$ cat src/rtl/cic_interp.sv
// cic_interp: five-stage CIC interpolator, 20-bit signed in at 1/R rate, 20-bit signed out every osc_clk
//   osc_clk   : sole clock, rising edge
//   rst_n     : asynchronous active-low reset
//   Gain      : output scaling, effective right shift = base_shift - Gain (clamped at 0)
//   d_in      : signed input sample
//   din_valid : d_in holds a sample
//   din_ready : one-cycle input slot strobe, once every interpolation_ratio cycles
//   d_out     : signed output sample, registered every cycle
//   underrun  : one-cycle pulse after a slot that passed without a sample
// Define CIC_INTERP_SAT_EN to saturate d_out instead of truncating to the low 20 bits.
module cic_interp #(
    parameter int width               = 60,
    parameter int interpolation_ratio = 256,
    parameter int base_shift          = 32
) (
    input  logic        osc_clk,
    input  logic        rst_n,
    input  logic [7:0]  Gain,
    input  logic [19:0] d_in,
    input  logic        din_valid,
    output logic        din_ready,
    output logic [19:0] d_out,
    output logic        underrun
);
    localparam int CW = $clog2(interpolation_ratio);

    logic [CW-1:0]          r_count;
    logic                   r_ready;
    logic                   r_under;
    logic [19:0]            r_dout;
    // r_c[0] is the captured sample x, r_c[1..5] are the comb outputs
    logic signed [width-1:0] r_c [0:5];
    logic signed [width-1:0] r_cd [0:4];
    // r_cv[k] marks the cycle in which r_c[k] holds a fresh value
    logic [5:0]             r_cv;
    logic signed [width-1:0] r_i [1:5];
    logic signed [width-1:0] w_u;
    logic [7:0]             w_shift;
    logic [19:0]            w_out;

    assign din_ready = r_ready;
    assign underrun  = r_under;
    assign d_out     = r_dout;

    always_ff @(posedge osc_clk or negedge rst_n) begin
        if (!rst_n) begin
            r_count <= '0;
            r_ready <= 1'b0;
            r_under <= 1'b0;
        end else begin
            r_count <= r_count + CW'(1);
            // registered so that din_ready is high exactly while count == R-1
            r_ready <= (r_count == CW'(interpolation_ratio - 2));
            r_under <= r_ready & ~din_valid;
        end
    end

    always_ff @(posedge osc_clk or negedge rst_n) begin
        if (!rst_n) begin
            r_cv <= '0;
            for (int k = 0; k <= 5; k++) r_c[k] <= '0;
            for (int k = 0; k <= 4; k++) r_cd[k] <= '0;
        end else begin
            r_cv <= {r_cv[4:0], r_ready};
            if (r_ready)
                r_c[0] <= din_valid ? {{(width-20){d_in[19]}}, d_in} : '0;
            for (int k = 1; k <= 5; k++) begin
                if (r_cv[k-1]) begin
                    r_c[k]    <= r_c[k-1] - r_cd[k-1];
                    r_cd[k-1] <= r_c[k-1];
                end
            end
        end
    end

    // zero-stuffing: the comb result enters the integrators for one cycle only
    assign w_u = r_cv[5] ? r_c[5] : '0;

    always_ff @(posedge osc_clk or negedge rst_n) begin
        if (!rst_n) begin
            for (int k = 1; k <= 5; k++) r_i[k] <= '0;
        end else begin
            r_i[1] <= r_i[1] + w_u;
            for (int k = 2; k <= 5; k++) r_i[k] <= r_i[k] + r_i[k-1];
        end
    end

    assign w_shift = (Gain > 8'(base_shift)) ? 8'd0 : 8'(base_shift) - Gain;

`ifdef CIC_INTERP_SAT_EN
    localparam logic signed [width-1:0] MAXV = width'(524287);
    localparam logic signed [width-1:0] MINV = -width'(524288);
    logic signed [width-1:0] w_shifted;
    assign w_shifted = r_i[5] >>> w_shift;
    assign w_out = (w_shifted > MAXV) ? 20'h7FFFF :
                   (w_shifted < MINV) ? 20'h80000 : w_shifted[19:0];
`else
    assign w_out = 20'(r_i[5] >>> w_shift);
`endif

    always_ff @(posedge osc_clk or negedge rst_n) begin
        if (!rst_n) r_dout <= '0;
        else        r_dout <= w_out;
    end
endmodule
$ cat config.mk
export PLATFORM = ihp-sg13g2
export DESIGN_NAME = cic_interp
export DESIGN_NICKNAME = d
export VERILOG_FILES = /design/src/rtl/cic_interp.sv
export SDC_FILE = /design/constraint.sdc
export NUM_CORES = 2
export LEC_CHECK = 0
export ABC_AREA = 0
export BUFFER_PORTS_ARGS = -buffer_cell sg13g2_buf_4
export CORE_UTILIZATION = 35
export CTS_CLUSTER_SIZE = 5
export DETAILED_ROUTE_END_ITERATION = 10
export GPL_TIMING_DRIVEN = 1
export PLACE_DENSITY = 0.55
export RECOVER_POWER = 100
export SYNTH_ARGS = -nofsm -noshare
export SYNTH_HDL_FRONTEND = slang
export SYNTH_SLANG_ARGS = --single-unit
$ cat constraint.sdc
create_clock -name osc_clk -period 2.9 [get_ports osc_clk]
set_input_delay 0.58 -clock osc_clk [delete_from_list [all_inputs] [get_ports osc_clk]]
set_output_delay 0.58 -clock osc_clk [all_outputs]
set_load 0.05 [all_outputs]
# Word-level counts from Yosys, hierarchy flattened
# Index checks and enable logic that the tools add are counted.
# word_totals
reg_bits	996
inputBits	31
output_inout_bits	22
elab_cells	41
# classes
addsub	12
order_cmp	1
eq_ne	1
shifts	1
muxes	3
bitwise_logic	2
# op_table
operator	n
adder 60 bit	5
subtractor 60 bit	5
2-to-1 mux 60 bit	2
>>> shifter 60 x 8 -> 20 bit	1
adder 8 x 1 -> 8 bit (second input constant)	1
== test 8 bit (second input constant)	1
greater-than comparator 8 x 6 -> 1 bit (second input constant)	1
2-to-1 mux 8 bit	1
subtractor 6 x 8 -> 8 bit (first input constant)	1
bitwise AND 1 bit	1
NOT 1 bit	1

# Longest topological paths before layout
# logic_depth
word_depth	3
ltp_mapped	30
mapped_depth_nobuf	23

# Worst setup path after synthesis
# OpenSTA, ideal clock, no wires.
# synth_timing
path_kind	register to register
start	reg r_c[120] (netlist name)
end	reg r_c[116] (netlist name)
setup_ps	128
t_arrival_ps	3021
required_ps	2772
path_slack_ps	-249
stages_incl_launch_ff	31
path_buffers	7
synth_period_minus_slack_ps	3149
path_cell_list	dfrbpq_1 buf_8 nand2b_1 buf_4 a221oi_1 or4_1 buf_2 a21oi_2 nor2_2 nand2b_1 nand4_1 buf_4 a21oi_2 o21ai_1 buf_4 o21ai_1 o21ai_1 a21o_1 buf_4 a221oi_1 or2_2 o21ai_1 o21ai_1 nor2b_1 a221oi_1 buf_4 nand2_2 a21oi_2 o21ai_1 xnor2_1 a21oi_1
# synth_via
elab_chain_cells	1
# synth_rtl
item	line_no	text
start: declaration	32	logic signed [width-1:0] r_c [0:5];
start signal: indexed assignment	69	r_c[k] <= r_c[k-1] - r_cd[k-1];
subtractor 60 bit	69	
# Every way passes these cells.
# A chain may end at the register's enable or synchronous reset.

# Final worst setup path
# layout_timing
start	reg r_i[240] (netlist name)
end	reg r_i[297] (netlist name)
# layout_via
elab_chain_cells	1
# layout_rtl
item	line_no	text
start: declaration	36	logic signed [width-1:0] r_i [1:5];
adder 60 bit	83	r_i[1] <= r_i[1] + w_u;
# Every way passes these cells.

==> metrics <==
DP Cell Count between 8000 and 9000; initial detailed-routing violation count 2256; FMAX 0.312 GHz; setup tns final -15.80 ns; fraction of synthesized area in multiplexers between 6 and 7%; # diodes 0; Hold WC Path Type register to register; beginning of the worst hold path r_count[4]; worst clock skew between 0.02 and 0.03 ns; worst-path fanout max 5; initial antenna violation count 0; final setup vio count 92; CTS H-tree depth 5; # IOs 53; Final WS setup -0.308 ns; Site Rows between 100 and 150; Clock Tree Buf Depth 4; Setup Crit Path Kind register to register; cts bufs inserted about 220; CP Data Required Time around 3.2 ns; post-synthesis simple-gate area fraction roughly a fifth; Core Area just over 300000 sq um; Routed WL per cell 20.9 um; xor/xnor share of the synthesized area between 10% and 20%; CTS Root Cell buf_16; port bufs 52; cell count after synthesis 7731; relative slew slack approximately 83%; RSZ-0062 raised after global routing yes; via count ~52000; biggest area consumer among synthesized cells dfrbpq_1; Syn-to-layout area delta 16.5%; Pre-antenna DRT Iters 5; post-synthesis register bit count ~830; Unique masters post-synth 38; peak supply drop 10.7 mV; Pins Over Slew Limit 0; failing checks max-fanout violations, negative setup slack; Final Routed Wirelength approximately 190000 um; Antenna Violating Nets Remaining 0; power density cells 244 nW/um^2; WP data arrival ~3.5 ns; share of layout cells above drive strength 1 roughly 7.3%; gr ovfl total 0; syn_nets between 7000 and 8000; vias in the first global route around 52000; vias per std cell about 5.9; clock latency at the later pin of the worst-skew pair about 0.43 ns; synthesized area ~110000 sq um; die area 353000 sq um; die span in y just under 600 um; largest family of logic cells by synthesized area simple AND/OR/NAND/NOR gates; crit share post-route 111%; Worst Setup SP r_i[240]; maxcap violations 0; leakage around 12000 nW; CTS sink count just over 800; Syn. warnings 1; CTS tree done; compound-gate portion of the synthesized area approximately 16%; post-route insts no fill roughly 9000; status complete, but fails checks; Final Hold Fails 0; CP Launch Type register; die width between 500 and 600 um; slew of the pin with the lowest slew margin roughly 0.42 ns; DRC errors left 0; # Taps 0; post-synthesis sequential area ratio a little under two fifths; final worst path period need between 3 and 4 ns; Synth area leaders dfrbpq_1 37%, xnor2_1 8.6%, o21ai_1 6.7%; max-fanout violation count 1; Setup crit end kind register; clock transition time at the flip-flop clock pins of the worst setup and hold paths ~0.02 ns; Layout Utilization around two fifths; synthesized area per cell 14.2 sq um; largest net degree at the start of global routing 17; cts hold-fix bufs 0; commonest cells after routing, fill and taps aside 1690 x buf_1, 805 x o21ai_1, 803 x dfrbpq_1, 648 x xnor2_1, 624 x nor2_1; most common cell after layout, fill and taps aside buf_1; Total GRT Usage between 6 and 7%; first-pass GRT wire length roughly 310000 um; gp weighted congestion 0.457; final net count 8874; Starting Density between 30% and 40%; top-area cell type share of the netlist area between 30% and 40%; Critical R2R Launch r_i[240]; post-DP HPWL 139000 um
## final timing paths
check | end | slack [ns] | depth (start not counted)
max | r_i[297] | -0.31 | 24
min | r_count[4] | 0.27 | 1
max reg2reg | r_i[297] | -0.31 | 24
min reg2reg | r_count[4] | 0.27 | 1
max in group asynchronous | r_i[10] | 1.10 | 5
min in group asynchronous | r_i[213] | 0.93 | 2
## metal layers
layer   wire, um  vias to the layer above  GRT usage (%)
Metal4      6030                        4          0.225
Metal2     99100                    22800           16.1
Metal1         -                    28400              -
Metal5        11                        -              0
Metal3     80100                      822           10.7
## registers in the layout, summed over array words and instances (netlist names)
name	flops
din_ready	1
r_cd	218
d_out	20
r_c	277
underrun	1
r_count	8
r_cv	6
r_i	295
## area by class of cell
class	instances	area [sq um]
clock buffer	222	10000
clock inverter	1	5.44
fill	19200	183000
inverter	356	1940
multi-input combinational	5527	59900
sequential	826	40500
timing repair buffer	1917	15200
## per-stage QoR
step	worst slack (ns)	hold slack, ns	total power [mW]	instance area, sq um
after floorplan	-0.205	0.191	15.6	110000
after global placement	-0.474	0.269	15.9	114000
after detailed placement	-0.385	0.271	15.9	114000
after CTS	-0.229	0.167	31.4	127000
after global routing	-0.584	0.175	32.0	128000
final	-0.308	0.274	31.2	128000
## report_power, final
part           internal, mW  switching, mW
clock network          11.1           4.38
logic                 0.114          0.216
registers              15.4        0.00128
## logic make-up (layout without fill, tap and decap cells)
group | Yosys count | in the layout
and+or+nand+nor | 2470 | 2470
buffers and inverters | 1378 | 2496
xor gates and xnor gates | 949 | 949
muxes | 347 | 347
AOI/OAI and AO/OA | 1761 | 1761
DFF | 826 | 826
## repair_timing
| item | CTS | global route |
|---|---|---|
| gates cloned | 0 | 0 |
| endpoints found under the setup margin | 84 | 146 |
| resized for setup | 84 | 180 |
| pin swaps | 129 | 162 |
| setup buffers | 379 | 96 |
## synthesized netlist by cell type, drive strengths merged
master	n
buf	1022
dfrbpq	826
o21ai	805
nor2	652
xnor2	648
a21oi	608
nand2	572
inv	356
mux2	303
xor2	301
nor2b	267
nand2b	243
nand3	184
nor3	156
a21o	146
and2	118
a221oi	101
a22oi	101
or2	92
nor4	51
mux4	44
and3	37
nand4	34
nand3b	26
and4	16
or3	14
or4	8
## worst max-delay path: stages (launching register included)
cell      delay (ns)
dfrbpq_2        0.20
a21oi_2         0.06
o21ai_1         0.13
a21o_2          0.14
nand4_1         0.12
a221oi_1        0.23
nor3_2          0.10
nand3b_1        0.18
a221oi_1        0.24
o21ai_1         0.14
a21oi_2         0.12
a21oi_2         0.09
nor2b_2         0.07
nand3_1         0.10
o21ai_1         0.07
buf_1           0.10
a22oi_1         0.07
or3_1           0.15
and3_1          0.10
o21ai_1         0.15
nor2b_1         0.14
o21ai_1         0.08
and4_1          0.11
o21ai_1         0.10
xnor2_1         0.10
Note: power is estimated with default switching activity, not from simulation.
